`src/rtl/btn_debounce_pulse.sv`:
```
// Push-button conditioner: synchroniser + per-channel debounce FSM, level, rise/fall pulses, sticky press flag.
// Latency SYNC_STAGES+DEBOUNCE_CYCLES+1 clk from stable input edge; no backpressure, press_ack clears press_pend.
module btn_debounce_pulse #(
   parameter int N_BTN           = 3,
   parameter int DEBOUNCE_CYCLES = 1_000_000,
   parameter int CNT_WIDTH       = 20,
   parameter int SYNC_STAGES     = 2
) (
   input  logic             clk,
   input  logic             reset,
   input  logic [N_BTN-1:0] btn_in,
   input  logic [N_BTN-1:0] press_ack,
   output logic [N_BTN-1:0] btn_level,
   output logic [N_BTN-1:0] btn_rise,
   output logic [N_BTN-1:0] btn_fall,
   output logic [N_BTN-1:0] press_pend
);

   typedef enum logic [1:0] {
      ZERO  = 2'd0,
      WAIT1 = 2'd1,
      ONE   = 2'd2,
      WAIT0 = 2'd3
   } state_t;

   localparam logic [CNT_WIDTH-1:0] CNT_LAST = CNT_WIDTH'(DEBOUNCE_CYCLES - 1);
   localparam logic [CNT_WIDTH-1:0] CNT_ONE  = CNT_WIDTH'(1);

   logic [SYNC_STAGES-1:0][N_BTN-1:0] sync_q;
   logic [SYNC_STAGES-1:0][N_BTN-1:0] sync_d;
   logic [N_BTN-1:0]                  s;

   always_comb begin
      sync_d = {sync_q[SYNC_STAGES-2:0], btn_in};
   end

   always_ff @(posedge clk) begin
      if (reset) begin
         sync_q <= '0;
      end else begin
         sync_q <= sync_d;
      end
   end

   assign s = sync_q[SYNC_STAGES-1];

   for (genvar i = 0; i < N_BTN; i++) begin : g_ch
      state_t               state_q, state_d;
      logic [CNT_WIDTH-1:0] cnt_q, cnt_d;
      logic                 rise_q, rise_d;
      logic                 fall_q, fall_d;
      logic                 pend_q, pend_d;

      always_comb begin
         state_d = state_q;
         cnt_d   = cnt_q;
         rise_d  = 1'b0;
         fall_d  = 1'b0;
         case (state_q)
            ZERO: begin
               if (s[i]) begin
                  state_d = WAIT1;
                  cnt_d   = '0;
               end
            end
            WAIT1: begin
               if (!s[i]) begin
                  state_d = ZERO;
               end else if (cnt_q == CNT_LAST) begin
                  state_d = ONE;
                  rise_d  = 1'b1;
               end else begin
                  cnt_d = cnt_q + CNT_ONE;
               end
            end
            ONE: begin
               if (!s[i]) begin
                  state_d = WAIT0;
                  cnt_d   = '0;
               end
            end
            WAIT0: begin
               if (s[i]) begin
                  state_d = ONE;
               end else if (cnt_q == CNT_LAST) begin
                  state_d = ZERO;
                  fall_d  = 1'b1;
               end else begin
                  cnt_d = cnt_q + CNT_ONE;
               end
            end
            default: begin
               state_d = ZERO;
            end
         endcase
         // A rise in the same cycle as an ack wins, so no press is ever lost.
         pend_d = rise_q | (pend_q & ~press_ack[i]);
      end

      always_ff @(posedge clk) begin
         if (reset) begin
            state_q <= ZERO;
            cnt_q   <= '0;
            rise_q  <= 1'b0;
            fall_q  <= 1'b0;
            pend_q  <= 1'b0;
         end else begin
            state_q <= state_d;
            cnt_q   <= cnt_d;
            rise_q  <= rise_d;
            fall_q  <= fall_d;
            pend_q  <= pend_d;
         end
      end

      assign btn_level[i]  = (state_q == ONE) || (state_q == WAIT0);
      assign btn_rise[i]   = rise_q;
      assign btn_fall[i]   = fall_q;
      assign press_pend[i] = pend_q;
   end

endmodule
```
`config.mk`:
```
export PLATFORM = ihp-sg13g2
export DESIGN_NAME = btn_debounce_pulse
export DESIGN_NICKNAME = d
export VERILOG_FILES = /design/src/rtl/btn_debounce_pulse.sv
export SDC_FILE = /design/constraint.sdc
export NUM_CORES = 1
export LEC_CHECK = 0
export BUFFER_PORTS_ARGS = -buffer_cell sg13g2_buf_2
export CAP_MARGIN = 20
export CELL_PAD_IN_SITES_DETAIL_PLACEMENT = 1
export CELL_PAD_IN_SITES_GLOBAL_PLACEMENT = 1
export CORE_MARGIN = 18
export CORE_UTILIZATION = 44
export CTS_CLUSTER_SIZE = 5
export DETAILED_ROUTE_END_ITERATION = 6
export GPL_ROUTABILITY_DRIVEN = 0
export HOLD_SLACK_MARGIN = 0.12
export PLACE_DENSITY = 0.88
export SYNTH_ARGS = -nofsm -noshare
export SYNTH_HDL_FRONTEND = slang
export SYNTH_SLANG_ARGS = --single-unit
```
`constraint.sdc`:
```
create_clock -name clk -period 1.2 [get_ports clk]
set_input_delay 0.18 -clock clk [delete_from_list [all_inputs] [get_ports clk]]
set_output_delay 0.18 -clock clk [all_outputs]
set_load 0.02 [all_outputs]
```
==> impl_metrics.csv, run 1 <==
group,metric,value,unit
run_status,status,"finished, violations left",
run_status,violations,"fanout limit, setup timing",
power,p_leak,364,nW
clock_network,cts_max_level,4,
routing,drc,0,
worst_setup_path,cp.arrival,1650,ps
synth,mappedNetlistArea,7670,um2
die,nWellTaps,0,
clock_network,clock_latency,340,ps
synth,synth_mux_area_share,0.473,%
placement,pre_cts_slack,-139,ps
worst_setup_path,reg2reg_from,"g_ch[2].cnt_q[8]$_SDFFE_PP0P_",
worst_setup_path,r2r_slack,-240,ps
timing,setup_viol,67,
cells_and_area,area_growth,38.5,%
synth,synth_compound_area_share,4.33,%
flow_run,drv_cap,0,
clock_network,cts_tree,"done",
cells_and_area,multi_input_area,3640,um2
routing,drt_iter0_markers,425,
die,fp.dieW,168,um
die,dieArea,28200,um2
timing,fmax,694,MHz
timing,skew,12.3,ps
power,power.switching,0.982,mW
power,power_frac_comb,3.0,%
timing,tightest_slew,270,ps
min_path,hold_depth,3,
synth,synth_xor_area_share,9.09,%
worst_setup_path,ff2ff_path_depth,8,
min_path,min_to,"g_ch[0].state_q[1]$_SDFFE_PP0P_",
cells_and_area,finish.utilization,62.8,%
clock_network,path_clk_slew,40,ps
power,p_int,4.76,mW
timing,rsz0062_at_grt,"true",
min_path,min-delay-path-class,"input port to register",
cells_and_area,register_area,4010,um2
die,core-area,16900,um2
routing,wl_metal2,13600,um
placement,dpl.hpwl,11500,um
power,power_frac_clock,33.1,%
routing,wl_metal4,1860,um
worst_setup_path,cp_max_fo,6,
synth,synth_comb_area_leader,"simple AND/OR/NAND/NOR gates",
timing,max_slew_margin,89.2,%
synth,syn_inst,465,
routing,wl_metal3,7570,um
grt,grt_overflow,0,
synth,ys_ff_latch,81,
worst_setup_path,worstPathRequired,1410,ps
timing,holdWs,237,ps
grt,grt_pass1_wl,30300,um
synth,postSynthAreaPerCell,16.5,um2
die,start_util,45.4,%
power,peakVddDrop,6.59,mV
synth,synthSimpleGateAreaFrac,28.4,%
synth,yosysWarnings,1,
min_path,hold_start,"reset",
die,num_rows,34,
worst_setup_path,crit_type,"register to register",
power,total_power,5.74,mW
die,io_pins,20,
cells_and_area,layout-drive-gt1-share,23.4,%
clock_network,cts_buffers,17,
routing,drt_wl_total,23100,um
worst_setup_path,r2r-end,"g_ch[2].cnt_q[18]$_SDFFE_PP0P_",
power,pwr-share-seq,63.9,%
grt,grt_max_degree,17,
worst_setup_path,end_kind,"register",
grt,grt_usage,9.55,%
placement,io_buffer_count,19,
clock_network,clock-sinks,81,
timing,period_needed,1440,ps
routing,wl_per_cell,31.6,um
grt,antenna_found_initial,0,
cells_and_area,n_fill_cell,1125,
timing,slew_viol_final,0,
cells_and_area,n_antenna_cell,0,
timing,drv_fanout,1,
power,power_density,540,nW/um2
synth,synth_cell_types,30,
cells_and_area,layout.nets,725,
power,p_sw_share,17.1,%
routing,avgViaCountPerCell,6.29,
grt,grt_pass1_vias,4271,
timing,fin_ws,-241,ps
clock_network,ctsLongestPathBuffers,2,
clock_network,root_buffer,"buf_4",
routing,vias,4592,
routing,detail-route-antenna-nets,0,
timing,fin_crit_sh,120,%
synth,synth_ff_type,"dfrbpq_1",
timing,final_hold_viol_count,0,
die,die_h,168,um
synth,yosysSeqAreaShare,51.8,%
routing,firstDrtPassIters,4,
worst_setup_path,startpoint_type,"register",
## worst max path at each step
stage | startpoint | endpoint | slack [ps] | cells after the start
floorplan | g_ch[2].cnt_q[9]$_SDFFE_PP0P_ | g_ch[2].cnt_q[19]$_SDFFE_PP0P_ | -10 | 7
global placement | g_ch[1].cnt_q[8]$_SDFFE_PP0P_ | g_ch[1].cnt_q[17]$_SDFFE_PP0P_ | -50 | 6
CTS | g_ch[2].cnt_q[11]$_SDFFE_PP0P_ | g_ch[2].cnt_q[8]$_SDFFE_PP0P_ | -70 | 8
finish | g_ch[2].cnt_q[8]$_SDFFE_PP0P_ | g_ch[2].cnt_q[18]$_SDFFE_PP0P_ | -240 | 8
detailed placement | g_ch[1].cnt_q[3]$_SDFFE_PP0P_ | g_ch[1].cnt_q[17]$_SDFFE_PP0P_ | -140 | 6
global route | g_ch[0].cnt_q[1]$_SDFFE_PP0P_ | g_ch[0].cnt_q[6]$_SDFFE_PP0P_ | -320 | 9
## area by class of cell
type                       count  share of cell area (%)
clock buffer                  17                    3.69
clock inverter                15                   0.769
inverter                      25                    1.35
multi-input combinational    321                    34.3
sequential                    81                    37.8
tie                           81                    5.54
timing repair buffer         190                    16.6
## worst max-delay path: stages (launching register included)
cell	delay, ps
dfrbpq_1	230
nor2_1	90
nand4_1	180
buf_2	140
or4_1	280
buf_1	110
a21oi_2	110
a21oi_1	70
o21ai_1	100
## cell families after synthesis
family                    count (synthesis)
buffers and inverters                    62
AOI/OAI and AO/OA                        35
and+or+nand+nor                         236
xor gates and xnor gates                 48
DFF                                      81
muxes                                     2
other                                     1
## Yosys cell counts, types with 6 or more instances
cell	instances	share of area [%]
nor3_1	22	2.6
nor2b_1	10	1.2
nand4_1	24	3.4
xor2_1	25	4.7
and4_1	10	1.9
nor2_1	62	5.9
and2_1	11	1.3
nand2_1	31	2.9
buf_1	31	2.9
o21ai_1	17	2.0
inv_1	25	1.8
dfrbpq_1	81	52
nand3_1	26	3.1
nand2b_1	6	0.71
nor4_1	19	2.7
xnor2_1	23	4.4
a21oi_1	14	1.7
## layout by cell type, fill, tap and decap left out, types with 14 or more instances in the layout
master and instances:
nand4_1 24, xor2_1 25, nor3_2 15, nand2_1 14
inv_1 38, nor4_2 17, xnor2_1 23, dfrbpq_1 58
o21ai_1 17, dfrbpq_2 23, nand2_2 17, buf_2 44
buf_1 118, nand3_1 26, buf_8 25, tiehi 81
nor2_1 57
## metrics by stage
stage	TNS (ps)	std cells	area [um2]
global route	-13350	730	10600
detailed placement	-4090	636	8940
CTS	-1680	705	10100
finish	-9030	730	10600
floorplan	-39.3	545	8270
global placement	-515	636	8940
## timing repair
item	4_1_cts	5_1_grt
setup buffers	28	29
gates resized for setup	73	53
hold buffers	9	0
hold endpoints to repair	7	0
pin swaps	67	50
setup endpoints to repair	69	72
## metal layers
| layer | part of all wire [%] | GRT usage (%) |
|---|---|---|
| Metal3 | 33 | 11.4 |
| Metal2 | 59 | 28.6 |
| Metal5 | 0.069 | 0 |
| Metal4 | 8.0 | 0.535 |
## power groups by stage
stage	clock (mW)	combinational [mW]	sequential, mW
CTS	1.86	0.138	3.67
floorplan	0	0.0782	3.70
detailed placement	0	0.115	3.71
global placement	0	0.110	3.71
global route	2.03	0.190	3.67
finish	1.90	0.172	3.67
## registers in the layout, indices dropped and copies added, names as in the netlist
name and cells:
g_ch.cnt_q 60, g_ch.pend_q 3, g_ch.rise_q 3, s 3, sync_d 3, g_ch.state_q 6
g_ch.fall_q 3
(Power assumes the default switching activity.)
==> run 2: changes to the inputs <==
--- a/config.mk
+++ b/config.mk
@@ -14,8 +14,9 @@
 export CTS_CLUSTER_SIZE = 5
 export DETAILED_ROUTE_END_ITERATION = 6
 export GPL_ROUTABILITY_DRIVEN = 0
+export GPL_TIMING_DRIVEN = 0
 export HOLD_SLACK_MARGIN = 0.12
-export PLACE_DENSITY = 0.88
+export PLACE_DENSITY_LB_ADDON = 0.1
 export SYNTH_ARGS = -nofsm -noshare
 export SYNTH_HDL_FRONTEND = slang
 export SYNTH_SLANG_ARGS = --single-unit
==> run 2 against run 1 <==
Effect of this change:
- fmax increased by 5.8%
- die area is the same
- largest cell class unchanged
- final cell count down 0.14%
- count of clock-buffer cells in the layout did not move
- cell area fell by 0.67%
- the flow still finishes with violations (fanout limit, setup timing)
- setup slack better by 79 ps
- hold slack worse by 91 ps
- clock skew is 3.6 ps lower
==> impl_metrics.csv, run 2 (same netlist as run 1, synthesis figures left out) <==
group,metric,value,unit
cells_and_area,register_area,4030,um2
cells_and_area,layout.nets,724,
grt,grt_overflow,0,
worst_setup_path,startpoint_type,"register",
grt,metal4_usage,0,%
die,nWellTaps,0,
timing,tns,-6670,ps
routing,vias,4143,
worst_setup_path,crit_slowest_cell,"dfrbpq_2",
die,dieArea,28200,um2
timing,tightest_slew,337,ps
worst_setup_path,cp_max_fo,4,
die,core-area,16900,um2
power,peakVddDrop,7.13,mV
worst_setup_path,critical_path.top_delay_family,"simple AND/OR/NAND/NOR gates",
cells_and_area,final_cell_mix,"118 x buf_1, 81 x tiehi, 56 x nor2_1",
timing,max_slew_margin,86.6,%
timing,rsz0062_at_grt,"true",
routing,drt_iter0_markers,341,
timing,drv_fanout,1,
run_status,status,"finished, violations left",
cells_and_area,layout-drive-gt1-share,23.6,%
grt,grt.busiest_layer,"Metal2",
cells_and_area,top_register,"g_ch.cnt_q",
clock_network,cts_max_level,4,
grt,grt_use_metal2,20.7,%
worst_setup_path,r2r-end,"g_ch[0].cnt_q[18]$_SDFFE_PP0P_",
cells_and_area,area_growth,37.6,%
routing,detail-route-antenna-nets,0,
worst_setup_path,r2r_slack,-160,ps
die,io_pins,20,
worst_setup_path,cp.arrival,1580,ps
timing,fmax,734,MHz
grt,antenna_found_initial,0,
grt,grt_use_metal3,10.4,%
clock_network,path_clk_slew,40,ps
placement,dpl.hpwl,10000,um
worst_setup_path,cp.depth,9,
grt,grt_max_degree,17,
worst_setup_path,cp-endpoint,"g_ch[0].cnt_q[18]$_SDFFE_PP0P_",
cells_and_area,n_fill_cell,1156,
worst_setup_path,worstPathRequired,1410,ps
cells_and_area,final_common_cell,"buf_1",
worst_setup_path,path_buf_inv,3,
routing,wl_per_cell,24.8,um
min_path,hold_depth,2,
timing,period_needed,1360,ps
die,die_h,168,um
routing,avgViaCountPerCell,5.68,
worst_setup_path,end_kind,"register",
grt,grt_pass1_wl,24400,um
clock_network,clock-sinks,81,
timing,setup_viol,63,
timing,final_hold_viol_count,0,
timing,fin_ws,-162,ps
clock_network,cts_buffers,17,
worst_setup_path,setup.worst_path.start,"g_ch[0].cnt_q[6]$_SDFFE_PP0P_",
worst_setup_path,worstPathCellList,"nand4_1 -> buf_1 -> buf_1 -> nor2_2 -> and4_2 -> nand3_1 -> buf_2 -> o21ai_1 -> o21ai_1",
min_path,min-delay-path-class,"input port to register",
routing,drt_wl_total,18100,um
worst_setup_path,slowest_delay,200,ps
timing,fin_crit_sh,113,%
run_status,violations,"fanout limit, setup timing",
cells_and_area,multi_input_area,3600,um2
flow_run,drv_cap,0,
timing,skew,8.65,ps
worst_setup_path,reg2reg_from,"g_ch[0].cnt_q[6]$_SDFFE_PP0P_",
power,p_leak,366,nW
routing,firstDrtPassIters,4,
power,power_density,538,nW/um2
placement,io_buffer_count,18,
die,fp.dieW,168,um
clock_network,clock_latency,340,ps
grt,grt_pass1_vias,3844,
clock_network,cts_tree,"done",
die,start_util,45.4,%
clock_network,ctsLongestPathBuffers,2,
cells_and_area,largest_reg_flops,60,
worst_setup_path,crit_type,"register to register",
placement,pre_cts_slack,-457,ps
grt,grt_usage,7.46,%
cells_and_area,n_antenna_cell,0,
cells_and_area,finish.utilization,62.4,%
routing,drc,0,
die,num_rows,34,
clock_network,root_buffer,"buf_4",
worst_setup_path,ff2ff_path_depth,9,
cells_and_area,top_regs,"g_ch.cnt_q: 60 flops, g_ch.state_q: 6 flops",
timing,slew_viol_final,0,
run 2: cell types whose count changed in the layout (fill, tap and decap cells not counted), moves of 2 or more:
cell,change
a21oi_2,-3
buf_2,+5
buf_4,-2
nand2_2,-6
a21oi_1,+3
nor2b_2,-2
nand2_1,+6
nor2b_1,+2
dfrbpq_1,-9
dlygate4sd3_1,-3
dfrbpq_2,+9
buf_8,-2
run 2: worst min-delay path by stage:
stage	startpoint	endpoint	slack, ps
2_1_floorplan	sync_d[3]$_SDFF_PP0_	s[0]$_SDFF_PP0_	250
3_3_place_gp	sync_d[3]$_SDFF_PP0_	s[0]$_SDFF_PP0_	250
3_5_place_dp	sync_d[5]$_SDFF_PP0_	s[2]$_SDFF_PP0_	250
4_1_cts	reset	g_ch[2].fall_q$_SDFF_PP0_	130
5_1_grt	reset	g_ch[2].rise_q$_SDFF_PP0_	150
6_report	reset	g_ch[2].rise_q$_SDFF_PP0_	150
run 2: power by group:
group          internal, mW  switching, mW  total, mW
Clock                  1.04          0.789       1.83
Sequential             3.67        0.00610       3.67
Combinational        0.0550          0.113      0.168
Total                  4.76          0.908       5.67
run 2: repair_timing:
item,4_1_cts,5_1_grt
resized for setup,61,71
endpoints found under the setup margin,68,67
hold endpoints to repair,6,0
hold buffers,6,0
setup buffers,57,71
pin swaps,49,83
run 2: layer usage:
layer | wire [um] | up-vias
Metal5 | 16 | -
Metal4 | 715 | 2
Metal3 | 6640 | 112
Metal2 | 10700 | 1951
Metal1 | - | 2078
run 2: final cells by class:
| class | count | share of cell area (%) |
|---|---|---|
| buffer | 32 | 2.89 |
| clock buffer | 17 | 3.72 |
| clock inverter | 15 | 0.774 |
| inverter | 25 | 1.31 |
| multi-input combinational | 321 | 34.1 |
| sequential | 81 | 38.2 |
| tie | 81 | 5.57 |
| timing repair buffer | 157 | 13.5 |
run 2: stage by stage:
step / total power, mW / hold WS (ps) / instances / area [um2]
3_3_place_gp: 3.81 / 248 / 563 / 8430
3_5_place_dp: 3.82 / 254 / 573 / 8510
5_1_grt: 5.85 / 148 / 729 / 10500
2_1_floorplan: 3.78 / 246 / 545 / 8270
4_1_cts: 5.67 / 131 / 666 / 9840
6_report: 5.67 / 145 / 729 / 10500
==> run 3: changes to the inputs <==
--- a/config.mk
+++ b/config.mk
@@ -10,7 +10,7 @@
 export CELL_PAD_IN_SITES_DETAIL_PLACEMENT = 1
 export CELL_PAD_IN_SITES_GLOBAL_PLACEMENT = 1
 export CORE_MARGIN = 18
-export CORE_UTILIZATION = 44
+export CORE_UTILIZATION = 45
 export CTS_CLUSTER_SIZE = 5
 export DETAILED_ROUTE_END_ITERATION = 6
 export GPL_ROUTABILITY_DRIVEN = 0
==> run 3 against run 2 <==
Effect of this change:
- the run still ends with fanout limit, setup timing unresolved
- sequential power is essentially flat
- flip-flop and latch count did not move
- register-to-register slack is essentially flat
- wire length grew 0.44%
- global-route usage grew 0.54 points
- hold slack better by 8.4 ps
- combinational power barely moved
- power increased by 0.33%
- critical path depth did not move
- sequential share of layout area grew 0.084 points
- final cell count shrank 0.96%
- critical endpoint is now g_ch[1].cnt_q[12]$_SDFFE_PP0P_
==> impl_metrics.csv, run 3 (same netlist as run 1, synthesis figures left out) <==
group,metric,value,unit
run_status,status,"finished, violations left",
run_status,violations,"fanout limit, setup timing",
die,die_h,167,um
die,core-area,16700,um2
clock_network,ctsLongestPathBuffers,2,
timing,period_needed,1370,ps
die,nWellTaps,0,
routing,vias,4112,
clock_network,clock_latency,340,ps
power,total_power,5.69,mW
power,p_sw_share,16.3,%
power,power_frac_comb,2.9,%
grt,grt_usage,8.00,%
cells_and_area,finish.utilization,62.9,%
power,pwr-share-seq,64.5,%
grt,grt_max_degree,17,
timing,fin_crit_sh,114,%
timing,fmax,728,MHz
flow_run,drv_cap,0,
routing,drt_wl_total,18200,um
cells_and_area,largest_reg_flops,60,
min_path,min-delay-path-class,"input port to register",
cells_and_area,final_area,10500,um2
grt,grt_pass1_wl,25700,um
clock_network,cts_buffers,17,
worst_setup_path,startpoint_type,"register",
cells_and_area,layout.nets,717,
die,start_util,45.9,%
cells_and_area,final_cell_mix,"109 x buf_1, 81 x tiehi, 59 x nor2_1",
die,fp.dieW,167,um
timing,slew_viol_final,0,
cells_and_area,layout-drive-gt1-share,24.0,%
clock_network,root_buffer,"buf_4",
routing,wl_per_cell,25.2,um
worst_setup_path,worstPathCellList,"or4_1 -> nor4_2 -> nand4_1 -> buf_2 -> buf_8 -> buf_16 -> nand3_1 -> xor2_1 -> nor2_1",
timing,final_hold_viol_count,0,
timing,fin_ws,-173,ps
power,power_density,541,nW/um2
timing,skew,6.72,ps
routing,firstDrtPassIters,4,
timing,setup_viol,62,
placement,pre_cts_slack,-460,ps
worst_setup_path,end_kind,"register",
worst_setup_path,crit_type,"register to register",
clock_network,path_clk_slew,40,ps
worst_setup_path,cp.arrival,1590,ps
placement,dp_cells,573,
routing,drc,0,
cells_and_area,final_common_cell,"buf_1",
die,num_rows,34,
worst_setup_path,worstPathRequired,1420,ps
cells_and_area,top_regs,"g_ch.cnt_q: 60 flops, g_ch.state_q: 6 flops",
timing,tns,-5910,ps
placement,post_dp_cell_area,8510,um2
grt,grt_pass1_vias,4000,
placement,dpl.hpwl,9840,um
cells_and_area,layoutNonFillerInstCount,722,
die,io_pins,20,
power,power_frac_clock,32.6,%
routing,detail-route-antenna-nets,0,
timing,max_slew_margin,89.1,%
timing,drv_fanout,1,
cells_and_area,top_register,"g_ch.cnt_q",
worst_setup_path,slowest_delay,220,ps
grt,antenna_found_initial,0,
worst_setup_path,path_buf_inv,3,
grt,grt_overflow,0,
worst_setup_path,cp_max_fo,8,
clock_network,cts_tree,"done",
routing,avgViaCountPerCell,5.70,
timing,tightest_slew,274,ps
worst_setup_path,crit_slowest_cell,"or4_1",
power,peakVddDrop,4.81,mV
clock_network,clock-sinks,81,
worst_setup_path,critical_path.top_delay_family,"simple AND/OR/NAND/NOR gates",
timing,holdWs,154,ps
placement,io_buffer_count,18,
cells_and_area,area_growth,37.2,%
cells_and_area,n_antenna_cell,0,
die,dieArea,27700,um2
power,power.switching,0.927,mW
power,p_int,4.76,mW
routing,drt_iter0_markers,253,
clock_network,cts_max_level,4,
timing,rsz0062_at_grt,"true",
power,p_leak,357,nW
## run 3: power groups by stage
stage	Clock, mW	Combinational, mW	Sequential [mW]
after floorplan	0	0.0782	3.70
after global placement	0	0.107	3.71
after detailed placement	0	0.118	3.71
after CTS	1.86	0.146	3.67
after global routing	2.00	0.185	3.67
final	1.85	0.167	3.67
## run 3: layout make-up
class	instances	area, um2
timing repair buffer	150	1390
multi-input combinational	321	3600
tie	81	588
inverter	25	136
fill	1142	6200
clock buffer	17	392
buffer	32	305
sequential	81	4020
clock inverter	15	81.6
## run 3: metal layers
metal	GRT usage, %	wire, um
Metal4	0.327	871
Metal2	22.2	10500
Metal3	10.9	6800
Metal5	0	4
## run 3: final timing paths
path	slack, ps	depth (start not counted)	start	to
min reg2reg	260	1	sync_d[4]$_SDFF_PP0_	s[1]$_SDFF_PP0_
max	-170	9	g_ch[1].cnt_q[11]$_SDFFE_PP0P_	g_ch[1].cnt_q[12]$_SDFFE_PP0P_
max reg2reg	-170	9	g_ch[1].cnt_q[11]$_SDFFE_PP0P_	g_ch[1].cnt_q[12]$_SDFFE_PP0P_
min	150	4	reset	g_ch[2].cnt_q[16]$_SDFFE_PP0P_
## run 3: what timing repair did
| item | 4_1_cts | 5_1_grt |
|---|---|---|
| pin swaps | 63 | 72 |
| endpoints found under the setup margin | 69 | 70 |
| setup buffers | 76 | 43 |
| gates resized for setup | 84 | 46 |
| hold buffers | 7 | 0 |
| endpoints found under the hold margin | 9 | 0 |
## run 3: worst reg2reg max path, delay by kind of cell (launching register included)
| kind | cells | stage delay [ps] |
|---|---|---|
| XOR/XNOR | 1 | 120 |
| buffers and inverters | 3 | 310 |
| flip-flops | 1 | 190 |
| AND/OR/NAND/NOR | 5 | 640 |
